==> config.mk <==
export PLATFORM = ihp-sg13g2
export DESIGN_NAME = cpu_clock_ctrl
export DESIGN_NICKNAME = d
export VERILOG_FILES = /design/src/rtl/cpu_clock_ctrl_pkg.sv /design/src/rtl/cpu_clock_ctrl_tick_gen.sv /design/src/rtl/cpu_clock_ctrl.sv
export SDC_FILE = /design/constraint.sdc
export NUM_CORES = 1
export LEC_CHECK = 0
export ABC_AREA = 1
export BUFFER_PORTS_ARGS = -buffer_cell sg13g2_buf_4
export CAP_MARGIN = 5
export CORE_MARGIN = 20
export CORE_UTILIZATION = 40
export CTS_CLUSTER_SIZE = 6
export DETAILED_ROUTE_END_ITERATION = 10
export PLACE_DENSITY_LB_ADDON = 0.1
export SLEW_MARGIN = 40
export SYNTH_ARGS = -nofsm -noshare
export SYNTH_HDL_FRONTEND = slang
export SYNTH_HIERARCHICAL = 1
export SYNTH_SLANG_ARGS = --single-unit
==> constraint.sdc <==
create_clock -name clk -period 2.3 [get_ports clk]
set_input_delay 0 -clock clk [delete_from_list [all_inputs] [get_ports clk]]
set_output_delay 0 -clock clk [all_outputs]
set_load 0.005 [all_outputs]
==> src/rtl/cpu_clock_ctrl_pkg.sv <==
// Shared types for the CPU clock controller: FSM states, prescaler codes and
// the code-to-shift mapping used by the tick generator.
package cpu_clock_ctrl_pkg;

  typedef enum logic [1:0] {
    ST_HALT = 2'd0,
    ST_RUN  = 2'd1,
    ST_STEP = 2'd2
  } state_t;

  localparam logic [1:0] PSC_DIV0 = 2'b00;
  localparam logic [1:0] PSC_DIV1 = 2'b01;
  localparam logic [1:0] PSC_DIV2 = 2'b10;
  localparam logic [1:0] PSC_DIV3 = 2'b11;

  // Code 00 is the undivided clock (shift 0, period 1).
  function automatic int psc_shift(input logic [1:0] code, input int s1, input int s2,
                                   input int s3);
    case (code)
      PSC_DIV1: return s1;
      PSC_DIV2: return s2;
      PSC_DIV3: return s3;
      default:  return 0;
    endcase
  endfunction

endpackage

==> src/rtl/cpu_clock_ctrl_tick_gen.sv <==
// Free-running prescale counter for the CPU clock controller; flags the last
// count of each 2^sh period.
module cpu_clk_tick_gen #(
  parameter int CNT_W = 24,
  parameter int SH_W  = 5
) (
  input  logic            clk,
  input  logic            res,
  input  logic            i_clr,
  input  logic            i_en,
  input  logic [SH_W-1:0] i_sh,
  output logic            o_tick
);

  logic [CNT_W-1:0] r_cnt;
  logic [CNT_W-1:0] w_mask;

  // Low sh bits set; a shift of 0 gives an empty mask so every count is a tick.
  assign w_mask = ~({CNT_W{1'b1}} << i_sh);
  assign o_tick = ((r_cnt & w_mask) == w_mask);

  always_ff @(posedge clk or negedge res) begin
    if (!res) begin
      r_cnt <= '0;
    end else if (i_clr) begin
      r_cnt <= '0;
    end else if (i_en) begin
      r_cnt <= r_cnt + CNT_W'(1);
    end
  end

endmodule

==> src/rtl/cpu_clock_ctrl.sv <==
// Run/halt/single-step controller issuing a prescaled one-cycle clock enable
// to the CPU core; prescaler changes take effect only on tick boundaries.
module cpu_clock_ctrl
  import cpu_clock_ctrl_pkg::*;
#(
  parameter int CNT_W  = 24,
  parameter int SHIFT1 = 1,
  parameter int SHIFT2 = 16,
  parameter int SHIFT3 = 24
) (
  input  logic       clk,
  input  logic       res,
  input  logic       run_req,
  input  logic       halt_req,
  input  logic       step_req,
  input  logic       cpu_halt,
  input  logic       psc_wr,
  input  logic [1:0] psc_in,
  output logic       clk_en,
  output logic       running,
  output logic       stepping,
  output logic [1:0] psc_cur,
  output logic       psc_pend
);

  localparam int SH_W = $clog2(CNT_W + 1);

  state_t          r_state;
  state_t          w_state_nxt;
  logic            r_clk_en;
  logic [1:0]      r_psc_cur;
  logic [1:0]      r_psc_pend_code;
  logic            r_psc_pend;

  logic [SH_W-1:0] w_sh;
  logic            w_tick;
  logic            w_active;
  logic            w_halt_now;
  logic            w_psc_now;
  logic            w_psc_apply;
  logic            w_cnt_clr;

  assign w_sh       = SH_W'(psc_shift(r_psc_cur, SHIFT1, SHIFT2, SHIFT3));
  assign w_active   = (r_state != ST_HALT);
  assign w_halt_now = halt_req | ((r_state == ST_RUN) & cpu_halt);

  // Written codes apply at once only while staying halted; else they wait for a
  // tick, or for the edge that drops into HALT.
  assign w_psc_now   = psc_wr & (r_state == ST_HALT) & (w_state_nxt == ST_HALT);
  assign w_psc_apply = r_psc_pend & w_active & (w_tick | w_halt_now);
  assign w_cnt_clr   = w_psc_apply | w_psc_now |
                       ((r_state == ST_HALT) & (w_state_nxt != ST_HALT));

  cpu_clk_tick_gen #(
    .CNT_W (CNT_W),
    .SH_W  (SH_W)
  ) u_tick_gen (
    .clk    (clk),
    .res    (res),
    .i_clr  (w_cnt_clr),
    .i_en   (w_active),
    .i_sh   (w_sh),
    .o_tick (w_tick)
  );

  always_ff @(posedge clk or negedge res) begin
    if (!res) begin
      r_state <= ST_HALT;
    end else begin
      r_state <= w_state_nxt;
    end
  end

  always_comb begin
    w_state_nxt = r_state;
    if (halt_req) begin
      w_state_nxt = ST_HALT;
    end else begin
      case (r_state)
        ST_HALT: begin
          if (run_req) begin
            w_state_nxt = ST_RUN;
          end else if (step_req) begin
            w_state_nxt = ST_STEP;
          end
        end
        ST_RUN: begin
          if (cpu_halt) begin
            w_state_nxt = ST_HALT;
          end
        end
        ST_STEP: begin
          if (run_req) begin
            w_state_nxt = ST_RUN;
          end else if (w_tick) begin
            w_state_nxt = ST_HALT;
          end
        end
        default: w_state_nxt = ST_HALT;
      endcase
    end
  end

  always_comb begin
    running  = 1'b0;
    stepping = 1'b0;
    case (r_state)
      ST_RUN:  running  = 1'b1;
      ST_STEP: stepping = 1'b1;
      default: ;
    endcase
  end

  // A halt on the same edge as a tick suppresses the pulse.
  always_ff @(posedge clk or negedge res) begin
    if (!res) begin
      r_clk_en <= 1'b0;
    end else begin
      r_clk_en <= w_tick & w_active & ~w_halt_now;
    end
  end

  always_ff @(posedge clk or negedge res) begin
    if (!res) begin
      r_psc_cur       <= PSC_DIV0;
      r_psc_pend_code <= PSC_DIV0;
      r_psc_pend      <= 1'b0;
    end else begin
      if (w_psc_now) begin
        r_psc_cur <= psc_in;
      end else if (w_psc_apply) begin
        r_psc_cur <= r_psc_pend_code;
      end
      if (psc_wr && !w_psc_now) begin
        r_psc_pend_code <= psc_in;
        r_psc_pend      <= 1'b1;
      end else if (w_psc_apply) begin
        r_psc_pend      <= 1'b0;
      end
    end
  end

  assign clk_en   = r_clk_en;
  assign psc_cur  = r_psc_cur;
  assign psc_pend = r_psc_pend;

endmodule

**Yosys cells after proc, flatten, opt, wreduce, memory -nomap -nowiden**

Cells that the tools add are included.

- Flip-flop bits (word level): 32
- Input bits: 9
- Word-level logic and storage cells: 54

- Add/subtract/negate cells: 1
- Bitwise operators: 15
- Eq/ne operators: 6
- Reduce and logical (&&, ||, !) cells: 9
- Shifts and indexed selects: 1
- Multiplexer cells: 16

Operator list:

| cell | count |
|---|---|
| 24-bit 2-to-1 mux | 2 |
| 24-bit by 1-bit adder with 24-bit output (second input constant) | 1 |
| 24-bit AND | 1 |
| 24-bit == test | 1 |
| 24-bit NOT | 1 |
| 24-bit by 5-bit left shift with 24-bit output (first input constant) | 1 |
| 2-bit 2-to-1 mux | 8 |
| 5-bit one-hot mux with 3 select lines | 1 |
| 2-bit nonzero test | 5 |
| 1-bit AND | 8 |
| 2-bit == test (second input constant) | 3 |
| 2-bit one-hot mux with 3 select lines | 1 |
| 2-bit by 1-bit == test with 1-bit output (second input constant) | 2 |
| 2-bit logical NOT | 2 |
| 1-bit 2-to-1 mux | 4 |
| 1-bit bitwise OR | 4 |
| 1-bit logical AND | 1 |
| 1-bit logical NOT | 1 |
| 1-bit NOT | 1 |

**Longest topological paths before layout**

Gate-level depths: netlist of the first run.

- Depth in word-level cells: 15
- Depth in mapped cells: 23

**Hierarchy**

Netlist of the first run, hierarchy kept.

By module, submodules not included:

| module | area each (µm²) | instances | cells each |
|---|---|---|---|
| cpu_clk_tick_gen | 2561.9 | 1 | 195 |
| cpu_clock_ctrl | 831.0 | 1 | 64 |

**Worst setup path after synthesis of the first run**

OpenSTA, ideal clock, no wires.

- Path type: register to register
- Start point: register r_psc_cur[1] (netlist: psc_cur[1])
- End point: register u_tick_gen.r_cnt[22]
- Path slack: 0.322 ns
- Arrival: 1.860 ns
- Period minus slack after synthesis: 1.978 ns
- Cell stages (with the launch flop): 22
- Data required time: 2.182 ns
- Path through: dfrbpq_1 -> nand2_1 -> inv_1 -> nor2_1 -> a21oi_1 -> a21oi_1 -> nand3_1 -> nor3_1 -> o21ai_1 -> nor2_1 -> inv_1 -> nand3_1 -> nand2_1 -> nand2_1 -> nand3_1 -> nand3_1 -> buf_1 -> nor2_1 -> inv_1 -> nand4_1 -> o21ai_1 -> and3_1

- Cells in the longest elaborated chain, start to end: 15
- Elaborated cells on any way between the ends: 22
- Those cells by class: eq/ne (4); shift (1); mux (6); bitwise (8); reduce/logical (3)

Ends and longest elaborated chain:

| what | RTL line | RTL |
|---|---|---|
| from (decl) | cpu_clock_ctrl.sv:31 | `logic [1:0] r_psc_cur;` |
| from (signal assigned) | cpu_clock_ctrl.sv:130 | `r_psc_cur <= psc_in;` |
| from (signal assigned) | cpu_clock_ctrl.sv:132 | `r_psc_cur <= r_psc_pend_code;` |
| 2-bit == test / 2-bit by 1-bit == test with 1-bit output (equally long branches) | cpu_clock_ctrl_pkg.sv:19 | `case (code)` |
| 5-bit one-hot mux with 3 select lines * | cpu_clock_ctrl_pkg.sv:19 |  |
| named net w_sh[3] | cpu_clock_ctrl.sv:35 | `logic [SH_W-1:0] w_sh;` |
| 24-bit by 5-bit left shift with 24-bit output * | cpu_clock_ctrl_tick_gen.sv:19 | `assign w_mask = ~({CNT_W{1'b1}} << i_sh);` |
| 24-bit NOT * | cpu_clock_ctrl_tick_gen.sv:19 |  |
| 24-bit AND | cpu_clock_ctrl_tick_gen.sv:20 | `assign o_tick = ((r_cnt & w_mask) == w_mask);` |
| 24-bit == test * | cpu_clock_ctrl_tick_gen.sv:20 |  |
| named net w_tick | cpu_clock_ctrl.sv:36 | `logic w_tick;` |
| [... 2 more ...] | -- |  |
| 2-bit one-hot mux with 3 select lines | cpu_clock_ctrl.sv:79 | `case (r_state)` |
| 2-bit 2-to-1 mux | cpu_clock_ctrl.sv:76 | `if (halt_req) begin` |
| 2-bit logical NOT | cpu_clock_ctrl.sv:49 | `assign w_psc_now = psc_wr & (r_state == ST_HALT) & (w_state_nxt == ST_HALT);` |
| 1-bit AND | cpu_clock_ctrl.sv:49 |  |
| 1-bit bitwise OR | cpu_clock_ctrl.sv:51 | `assign w_cnt_clr = w_psc_apply \| w_psc_now \|` |
| 1-bit bitwise OR * | cpu_clock_ctrl.sv:51 |  |
| named net w_cnt_clr | cpu_clock_ctrl.sv:41 | `logic w_cnt_clr;` |
| 24-bit 2-to-1 mux / 2-bit nonzero test (equally long branches) | -- |  |
| to (signal assigned) | cpu_clock_ctrl_tick_gen.sv:28 | `r_cnt <= r_cnt + CNT_W'(1);` |
| to (decl) | cpu_clock_ctrl_tick_gen.sv:15 | `logic [CNT_W-1:0] r_cnt;` |

The timed path passes the listed nets; every way through them passes the cells marked *.
A chain may end at the register's enable or synchronous reset.

**Worst setup path in the final report of the first run**

- Start point: register r_psc_cur[0] (netlist: psc_cur[0])
- End point: register u_tick_gen.r_cnt[17]

- Cells in the longest elaborated chain, start to end: 15
- Elaborated cells on any way between the ends: 22
- Those cells by class: eq/ne (4); shift (1); mux (6); bitwise (8); reduce/logical (3)

Ends and longest elaborated chain:

| what | RTL line | RTL |
|---|---|---|
| 2-bit == test / 2-bit by 1-bit == test with 1-bit output (equally long branches) | cpu_clock_ctrl_pkg.sv:19 |  |
| 5-bit one-hot mux with 3 select lines * | cpu_clock_ctrl_pkg.sv:19 |  |
| named net w_sh[0] | cpu_clock_ctrl.sv:35 |  |
| 24-bit by 5-bit left shift with 24-bit output * | cpu_clock_ctrl_tick_gen.sv:19 |  |
| 24-bit NOT * | cpu_clock_ctrl_tick_gen.sv:19 |  |
| 24-bit AND | cpu_clock_ctrl_tick_gen.sv:20 |  |
| 24-bit == test * | cpu_clock_ctrl_tick_gen.sv:20 |  |
| named net w_tick | cpu_clock_ctrl.sv:36 |  |
| [... 3 more ...] | -- |  |
| 2-bit 2-to-1 mux * | cpu_clock_ctrl.sv:76 |  |
| named net w_state_nxt[1] | cpu_clock_ctrl.sv:29 | `state_t w_state_nxt;` |
| 2-bit logical NOT | cpu_clock_ctrl.sv:49 |  |
| 1-bit AND | cpu_clock_ctrl.sv:49 |  |
| 1-bit bitwise OR | cpu_clock_ctrl.sv:51 |  |
| 1-bit bitwise OR * | cpu_clock_ctrl.sv:51 |  |
| named net w_cnt_clr | cpu_clock_ctrl.sv:41 |  |
| 24-bit 2-to-1 mux / 2-bit nonzero test (equally long branches) | -- |  |

Marked as above.

==> flow_metrics.tcl, run 1 <==
set metrics [dict create \
    min_path_type "in -> reg" \
    setup_viol 0 \
    cpMostUsedCell "nand2_1" \
    p_leak_uw 0.2659 \
    tns_ps 0 \
    syn_area_um2 3393 \
    regToRegSetupSlack_ps 260 \
    fin_crit_ps 2041 \
    numCtsBuffers 9 \
    synth-seq-area-share_pct 46.20 \
    clockBufferDepth 2 \
    drt-total-wl_um 6138 \
    ioPinCount 15 \
    clk_latency_ps 230 \
    coreArea_um2 7971 \
    cp_slowest_cell "dfrbpq_1" \
    die_w_um 132.1 \
    syn_to_final_growth_pct 16.63 \
    initial_core_util_pct 42.57 \
    drtIter0Drc 117 \
    hold_viol_final 0 \
    place_hpwl_um 4819 \
    status "complete, no violations" \
    drc 0 \
    post_drt_wl_per_cell_um 20.32 \
    cts_tree "built" \
    htreeDepth 3 \
    drv_fanout 0 \
    layout_common_cells "43 x nand2_1, 38 x inv_1, 31 x nor2_1, 31 x dfrbpq_1, 23 x buf_4" \
    antenna_found_initial 0 \
    crit_arrival_ps 2150 \
    peakVddDrop_mv 3.107 \
    syn-instance-count 259 \
    cts_setup_buffers 0 \
    worstPathRequired_ps 2410 \
    ant_nets 0 \
    drtPass1Iterations 4 \
    crit_chain "nor2b_1 -> inv_1 -> nand2_1 -> nand2_1 -> o21ai_1 -> nor3_1 -> nand2_1 -> a21oi_1 -> o21ai_1 -> nor2_1 -> inv_1 -> nand3_1 -> nand2_1 -> nand2_1 -> inv_1 -> o21ai_1 -> nand3_1 -> buf_2 -> buf_1 -> a21oi_1 -> nor2b_1" \
    cpPeakStageDelay_ps 190 \
    overflow 0 \
    fin_skew_ps 6.799 \
    rsz0062_at_grt "no" \
    vias 1706 \
    ys_warn_count 4 \
    max_freq_mhz 489.9 \
    root_buffer "buf_4" \
    maxCapViolCount 0 \
    start_kind "register" \
    place_inst 285 \
    port_buffers 14 \
    critPathKind "reg -> reg" \
    ys_ff_latch 32 \
    end_kind "register" \
    layout_commonest_cell "nand2_1" \
    tightest_slew_ps 294.3 \
    synthDistinctLibCells 23 \
    nets 313 \
    grt_use_total_pct 5.254 \
    slew_violations 0 \
    die_h_um 132.1 \
    grt_pass1_wl_um 10040 \
    relSlewSlack_pct 88.26 \
    antenna_cells 0 \
    numClockSinks 32 \
    clk_pin_slew_ps 40 \
    p_per_area_nw_per_um2 311.1 \
    grt_max_degree 9 \
    power_uw 1231 \
    vias_per_cell 5.649 \
    period_share_pct 88.75 \
    die_area_um2 17450 \
    row_count 23 \
    avgSynthCellArea_um2 13.10 \
    drive_above_1_share_pct 13.58 \
    grt_pass1_vias 1765 \
    final_area_um2 3957 \
    finalNonFillerCells 302 \
    dpl_cell_area_um2 3683 \
    crit_fanout 6 \
    place.gp.congestion 0.4906 \
    n_tap_cell 0 \
]
-- final timing paths --
| kind | start | to | cells after the start |
|---|---|---|---|
| max in group asynchronous | res | u_tick_gen/r_cnt[5]$_DFFE_PN0P_ | 4 |
| min in group asynchronous | res | u_tick_gen/r_cnt[14]$_DFFE_PN0P_ | 2 |
| worst max-delay path | psc_cur[0]$_DFFE_PN0P_ | u_tick_gen/r_cnt[17]$_DFFE_PN0P_ | 21 |
| worst min register to register | r_psc_pend_code[1]$_DFFE_PN0P_ | r_psc_pend_code[1]$_DFFE_PN0P_ | 2 |
| worst min-delay path | cpu_halt | clk_en$_DFF_PN0_ | 4 |
| worst max register to register | psc_cur[0]$_DFFE_PN0P_ | u_tick_gen/r_cnt[17]$_DFFE_PN0P_ | 21 |
-- logic make-up after synthesis --
family	count (synthesis)	synth area share, %
and+or+nand+nor	147	36.58
buffers and inverters	46	7.808
AOI/OAI and AO/OA	32	8.768
DFF	32	46.20
xor gates and xnor gates	1	0.4278
other	1	0.2139
-- power breakdown --
part           total (uW)  internal, uW  switching (uW)
registers             797           782            14.6
clock network         266           142             123
logic                 169          72.3            96.4
total                1230           997             234
-- state kept, by name, summed over array words and instances (netlist names) --
| signal | flops |
|---|---|
| r_psc_pend_code | 2 |
| clk_en | 1 |
| psc_cur | 2 |
| u_tick_gen/r_cnt | 24 |
| psc_pend | 1 |
| r_state | 2 |
-- layer usage --
| metal | global-route usage, % | wire length, um | up-vias |
|---|---|---|---|
| Metal5 | 0 | 8 | - |
| Metal4 | 0.3767 | 201 | 8 |
| Metal3 | 9.023 | 2846 | 40 |
| Metal2 | 12.00 | 3082 | 726 |
| Metal1 | - | - | 932 |
-- cell usage after synthesis --
| master | n | area (um2) |
|---|---|---|
| nor3_1 | 22 | 199.6 |
| dfrbpq_1 | 32 | 1568 |
| inv_2 | 3 | 21.77 |
| nor2_2 | 3 | 32.66 |
| a22oi_1 | 2 | 21.70 |
| nand4_1 | 5 | 54.43 |
| inv_1 | 38 | 206.8 |
| xor2_1 | 1 | 14.52 |
| and2_1 | 4 | 36.29 |
| nand2_2 | 3 | 32.66 |
| buf_1 | 5 | 36.29 |
| nor3_2 | 1 | 16.33 |
| nand2_1 | 43 | 312.1 |
| a21o_1 | 1 | 12.70 |
| and3_1 | 2 | 25.40 |
| tielo | 1 | 7.258 |
| nand2b_1 | 3 | 27.22 |
| nor2b_1 | 8 | 72.58 |
| a21oi_1 | 15 | 136.1 |
| nand3_1 | 17 | 154.2 |
| nor2b_2 | 3 | 38.10 |
| nor2_1 | 33 | 239.5 |
| o21ai_1 | 14 | 127.0 |
-- final cells by class --
class / instances / area [um2]
clock buffers: 9 / 130.6
fillers: 483 / 4013
inverters: 41 / 228.6
multi-input cells: 180 / 1560
flip-flops and latches: 32 / 1569
tie cells: 8 / 58.06
repair buffers: 32 / 410.1
-- per-stage QoR --
step,util [%],hold slack [ps],setup WS (ps)
after global placement,46.21,184.2,247.6
final,49.65,15.96,258.7
after detailed placement,46.21,189.4,247.9
after global routing,49.65,8.779,5.006
after floorplan,-,97.01,322.1
after CTS,49.49,9.645,219.9
-- critical path: cells and delay by family (launching register included) --
kind            cells  cell delay [ps]
buf+inv             5              420
compound gates      5              370
simple gates       11              940
flops               1              190
-- what timing repair did --
action / 4_1_cts / 5_1_grt
endpoints found under the hold margin: 11 / 0
hold buffers: 8 / 0
endpoints found under the setup margin: 0 / 13
gates resized for setup: 0 / 5
No activity file was read; power rests on OpenSTA's default activity.
==> run 2, diff against run 1 <==
- ABC_AREA: 1 -> 0
==> flow_metrics.tcl, run 2 <==
set metrics [dict create \
    status "complete, no violations" \
    setup_viol 0 \
    drive_above_1_share_pct 11.51 \
    crit_arrival_ps 2210 \
    drtIter0Drc 116 \
    yosys.area.top_type "dfrbpq_1" \
    numClockSinks 32 \
    root_buffer "buf_4" \
    die_area_um2 17190 \
    p_sw_uw 231.2 \
    drc 0 \
    htreeDepth 3 \
    fin_skew_ps 2.882 \
    coreArea_um2 7887 \
    avgSynthCellArea_um2 15.89 \
    antenna_found_initial 0 \
    clkPwrFrac_pct 21.5 \
    rsz0062_at_grt "no" \
    fin_crit_ps 2111 \
    intPower_uw 1010 \
    largest_reg_flops 24 \
    peakVddDrop_mv 2.626 \
    p_leak_uw 0.2679 \
    cpPeakStageDelay_ps 200 \
    wl_metal3_um 2480 \
    p_per_area_nw_per_um2 323.5 \
    clk_latency_ps 220 \
    row_count 23 \
    syn-instance-count 209 \
    vias 1555 \
    grt_use_total_pct 4.923 \
    hold_viol_final 0 \
    numCtsBuffers 9 \
    drtPass1Iterations 4 \
    initial_core_util_pct 42.10 \
    syn_to_final_growth_pct 15.52 \
    crit_chain "nor2b_2 -> nor2_1 -> a21oi_1 -> nor4_1 -> nand4_1 -> a221oi_1 -> buf_2 -> nand2_1 -> o21ai_1 -> nor4_1 -> nor3_1 -> o21ai_1 -> buf_1 -> nor2_1" \
    vias_per_cell 6.171 \
    grt_pass1_wl_um 9374 \
    cts_tree "built" \
    p_sw_share_pct 18.63 \
    post_drt_wl_per_cell_um 23.13 \
    ys_ff_latch 32 \
    yosysTopAreaCellShare_pct 47.21 \
    drt-total-wl_um 5830 \
    drv_fanout 0 \
    pwr-share-comb_pct 13.6 \
    end_kind "register" \
    start_kind "register" \
    synthTopCellsByArea "dfrbpq_1 47%, nor2_1 7.0%, xor2_1 6.6%, o21ai_1 5.5%, nand2_1 3.7%" \
    min_path_type "in -> reg" \
    route.metal4.wl_um 128 \
    layout_common_cells "32 x nor2_1, 32 x dfrbpq_1, 23 x buf_4" \
    cp_slowest_cell "dfrbpq_1" \
    syn_area_um2 3320 \
    fin_hold_ws_ps 38.12 \
    tightest_slew_ps 295.1 \
    regToRegSetupSlack_ps 190 \
    max_freq_mhz 473.8 \
    nets 263 \
    overflow 0 \
    crit_fanout 8 \
    power_frac_seq_pct 64.9 \
    ys_warn_count 4 \
    synth_common_cells "32 x dfrbpq_1, 32 x nor2_1, 20 x o21ai_1, 17 x nand2_1, 15 x xor2_1" \
    slew_violations 0 \
    die_w_um 131.1 \
    ant_nets 0 \
    grt_max_degree 10 \
    clockBufferDepth 2 \
    place_hpwl_um 4461 \
    antenna_cells 0 \
    n_tap_cell 0 \
    relSlewSlack_pct 88.23 \
    synthDistinctLibCells 28 \
    wl_metal2_um 3221 \
    port_buffers 14 \
    ioPinCount 15 \
    synth_ff_type "dfrbpq_1" \
    synth-seq-area-share_pct 47.21 \
    min_path_cells 4 \
    clk_pin_slew_ps 40 \
    grt_pass1_vias 1563 \
    tns_ps 0 \
    r2r_cells 14 \
    die_h_um 131.1 \
    critPathKind "reg -> reg" \
    maxCapViolCount 0 \
    period_share_pct 91.76 \
    place.gp.congestion 0.4811 \
    worstPathRequired_ps 2400 \
    largest-register "u_tick_gen/r_cnt" \
]
## run 2: cell types whose count changed after synthesis, sizes merged, moves of 8 or more
cell | before | now
inv | 41 | 8
nand2 | 46 | 17
nor3 | 23 | 7
xor2 | 1 | 15
xnor2 | 0 | 8
## run 2: logic make-up (layout without fill, tap and decap cells)
logic type | Yosys count | count (layout) | synth area share [%]
simple gates | 100 | 100 | 26.50
compound gates | 34 | 34 | 9.998
flops | 32 | 32 | 47.21
xor+xnor | 23 | 23 | 10.05
buf+inv | 15 | 50 | 3.825
mux | 4 | 4 | 2.186
other cells | 1 | 9 | 0.2186
## run 2: what timing repair did
action	4_1_cts	5_1_grt
gates resized for setup	0	1
setup endpoints to repair	0	20
hold buffers	7	0
setup buffers	0	3
endpoints found under the hold margin	12	0
## run 2: final timing paths
kind                                   startpoint                                to
max reg2reg                psc_cur[0]$_DFFE_PN0P_   u_tick_gen/r_cnt[7]$_DFFE_PN0P_
min in group asynchronous                     res              psc_pend$_DFFE_PN0P_
min                                      cpu_halt                  clk_en$_DFF_PN0_
max in group asynchronous                     res  u_tick_gen/r_cnt[14]$_DFFE_PN0P_
max                        psc_cur[0]$_DFFE_PN0P_   u_tick_gen/r_cnt[7]$_DFFE_PN0P_
min reg2reg                  psc_pend$_DFFE_PN0P_              psc_pend$_DFFE_PN0P_
## run 2: critical path: cells and delay by family (launching register included)
| kind | cells | cell delay (ps) |
|---|---|---|
| flops | 1 | 200 |
| compound gates | 4 | 520 |
| buf+inv | 2 | 310 |
| simple gates | 8 | 960 |
## run 2: metrics by stage
stage	utilization [%]	setup slack, ps	cells	cell area (um2)	power [uW]
detailed placement	45.18	120.0	233	3563	970.2
CTS	48.29	90.99	249	3808	1244
finish	48.63	189.5	252	3836	1241
global placement	45.18	284.3	233	3563	967.1
floorplan	-	496.8	217	3378	904.8
global route	48.63	7.605	252	3836	1291
## run 2: layer usage
layer | GRT usage [%] | vias to the layer above | share of wire [%]
Metal5 | 0 | - | 0
Metal2 | 13.05 | 711 | 55
Metal4 | 0 | 0 | 2.2
Metal3 | 7.374 | 22 | 43
Metal1 | - | 822 | -
## run 2: layout make-up
cell class,count,area [um2]
inverter,8,43.55
tie,9,65.32
timing repair buffer,33,406.4
fill,470,4052
clock buffer,9,130.6
sequential,32,1568
multi-input combinational,161,1622
## run 2: power groups by stage
stage               Combinational [uW]  Sequential (uW)  Clock [uW]
floorplan                         94.4              810           0
global route                       187              809         295
CTS                                165              805         274
detailed placement                 157              814           0
finish                             169              806         267
global placement                   155              812           0
==> run 3, diff against run 2 <==
- CTS_BUF_LIST: unset -> sg13g2_buf_16
==> flow_metrics.tcl, run 3 (same netlist as run 2, synthesis figures left out) <==
set metrics [dict create \
    syn_to_final_growth_pct 20.98 \
    crit_fanout 8 \
    drc 0 \
    port_buffers 14 \
    status "complete, no violations" \
    cts_tree "built" \
    die_area_um2 17190 \
    fin_hold_ws_ps 40.76 \
    relSlewSlack_pct 87.90 \
    route.metal4.wl_um 238 \
    wl_metal2_um 3067 \
    clk_latency_ps 160 \
    p_leak_uw 0.2632 \
    row_count 23 \
    grt_use_total_pct 4.964 \
    ioPinCount 15 \
    numCtsBuffers 9 \
    crit_chain "nor2b_2 -> nor2_1 -> a21oi_1 -> nor4_1 -> nand4_1 -> a221oi_1 -> buf_2 -> nand2_1 -> o21ai_1 -> nor4_1 -> nor3_1 -> o21ai_1 -> buf_1 -> nor2_1" \
    initial_core_util_pct 42.10 \
    setup_viol 0 \
    wl_metal3_um 2476 \
    grt_pass1_wl_um 9403 \
    htreeDepth 3 \
    die_h_um 131.1 \
    vias_per_cell 6.290 \
    die_w_um 131.1 \
    p_per_area_nw_per_um2 430.2 \
    worstPathRequired_ps 2330 \
    crit_arrival_ps 2150 \
    finalNonFillerCells 245 \
    fin_crit_ps 2113 \
    peakVddDrop_mv 2.705 \
    drtIter0Drc 77 \
    place_inst 233 \
    coreArea_um2 7887 \
    antenna_found_initial 0 \
    end_kind "register" \
    antenna_cells 0 \
    clk_pin_slew_ps 20 \
    ff_latch_area_um2 1568 \
    fin_skew_ps 2.804 \
    drt-total-wl_um 5783 \
    cpPeakStageDelay_ps 200 \
    ant_nets 0 \
    grt_max_degree 10 \
    cp_slowest_cell "dfrbpq_1" \
    clockBufferDepth 2 \
    largest-register "u_tick_gen/r_cnt" \
    grt_pass1_vias 1553 \
    start_kind "register" \
    multi_input_area_um2 1622 \
    post_drt_wl_per_cell_um 23.60 \
    drv_fanout 0 \
    nets 256 \
    tightest_slew_ps 303.4 \
    n_tap_cell 0 \
    top_layer "Metal4" \
    overflow 0 \
    place_hpwl_um 4461 \
    critPathKind "reg -> reg" \
    vias 1541 \
    min_path_type "in -> reg" \
    hold_viol_final 0 \
    max_freq_mhz 473.4 \
    largest_reg_flops 24 \
    drive_above_1_share_pct 11.84 \
    root_buffer "buf_16" \
    place.gp.congestion 0.4811 \
    period_share_pct 91.85 \
    maxCapViolCount 0 \
    nFillCells 458 \
    numClockSinks 32 \
    slew_violations 0 \
    drtPass1Iterations 4 \
    layout_common_cells "32 x nor2_1, 32 x dfrbpq_1, 20 x o21ai_1" \
]
[run 3: area by class of cell]
class | count | area share (%)
inverters | 8 | 1.084
flip-flops and latches | 32 | 39.02
clock buffers | 9 | 10.16
tie cells | 9 | 1.626
repair buffers | 26 | 7.724
multi-input cells | 161 | 40.38
[run 3: per-stage QoR]
stage,setup slack (ps),cell area [um2],setup TNS (ps),power [uW],utilization [%]
3_5_place_dp,120.0,3563,0,970.2,45.18
4_1_cts,105.3,4004,0,1737,50.77
3_3_place_gp,284.3,3563,0,967.1,45.18
6_report,187.4,4017,0,1728,50.93
5_1_grt,-7.935,4017,-14.33,1778,50.93
2_1_floorplan,496.8,3378,0,904.8,-
[run 3: repair_timing]
action | 4_1_cts | 5_1_grt
hold buffers | 2 | 0
setup buffers | 0 | 1
gates resized for setup | 0 | 1
endpoints found under the hold margin | 2 | 0
endpoints found under the setup margin | 0 | 19
[run 3: metal layers]
metal   up-vias  track usage (%)
Metal1      809                -
Metal2      701            12.75
Metal3       31            7.598
Metal4        0           0.1907
Metal5        -                0
[run 3: power breakdown]
part	internal (uW)	switching, uW
sequential	789	20.0
clock	566	190
combinational	74.8	87.2
[run 3: worst paths after layout]
| kind | slack, ps | cells after the start | startpoint | end |
|---|---|---|---|---|
| setup / recovery | 190 | 14 | psc_cur[0]$_DFFE_PN0P_ | u_tick_gen/r_cnt[7]$_DFFE_PN0P_ |
| hold / removal | 40 | 2 | psc_in[0] | r_psc_pend_code[0]$_DFFE_PN0P_ |
| max in group asynchronous | 1680 | 3 | res | u_tick_gen/r_cnt[16]$_DFFE_PN0P_ |
| min in group asynchronous | 50 | 1 | res | psc_pend$_DFFE_PN0P_ |
| setup reg to reg | 190 | 14 | psc_cur[0]$_DFFE_PN0P_ | u_tick_gen/r_cnt[7]$_DFFE_PN0P_ |
| hold reg to reg | 310 | 2 | psc_pend$_DFFE_PN0P_ | psc_pend$_DFFE_PN0P_ |
[run 3: worst max-delay path, delay by kind of cell, from the launching register on]
| family | cells | cell delay [ps] |
|---|---|---|
| flip-flops | 1 | 200 |
| buffers and inverters | 2 | 320 |
| AO/OA/AOI/OAI | 4 | 530 |
| AND/OR/NAND/NOR | 8 | 950 |
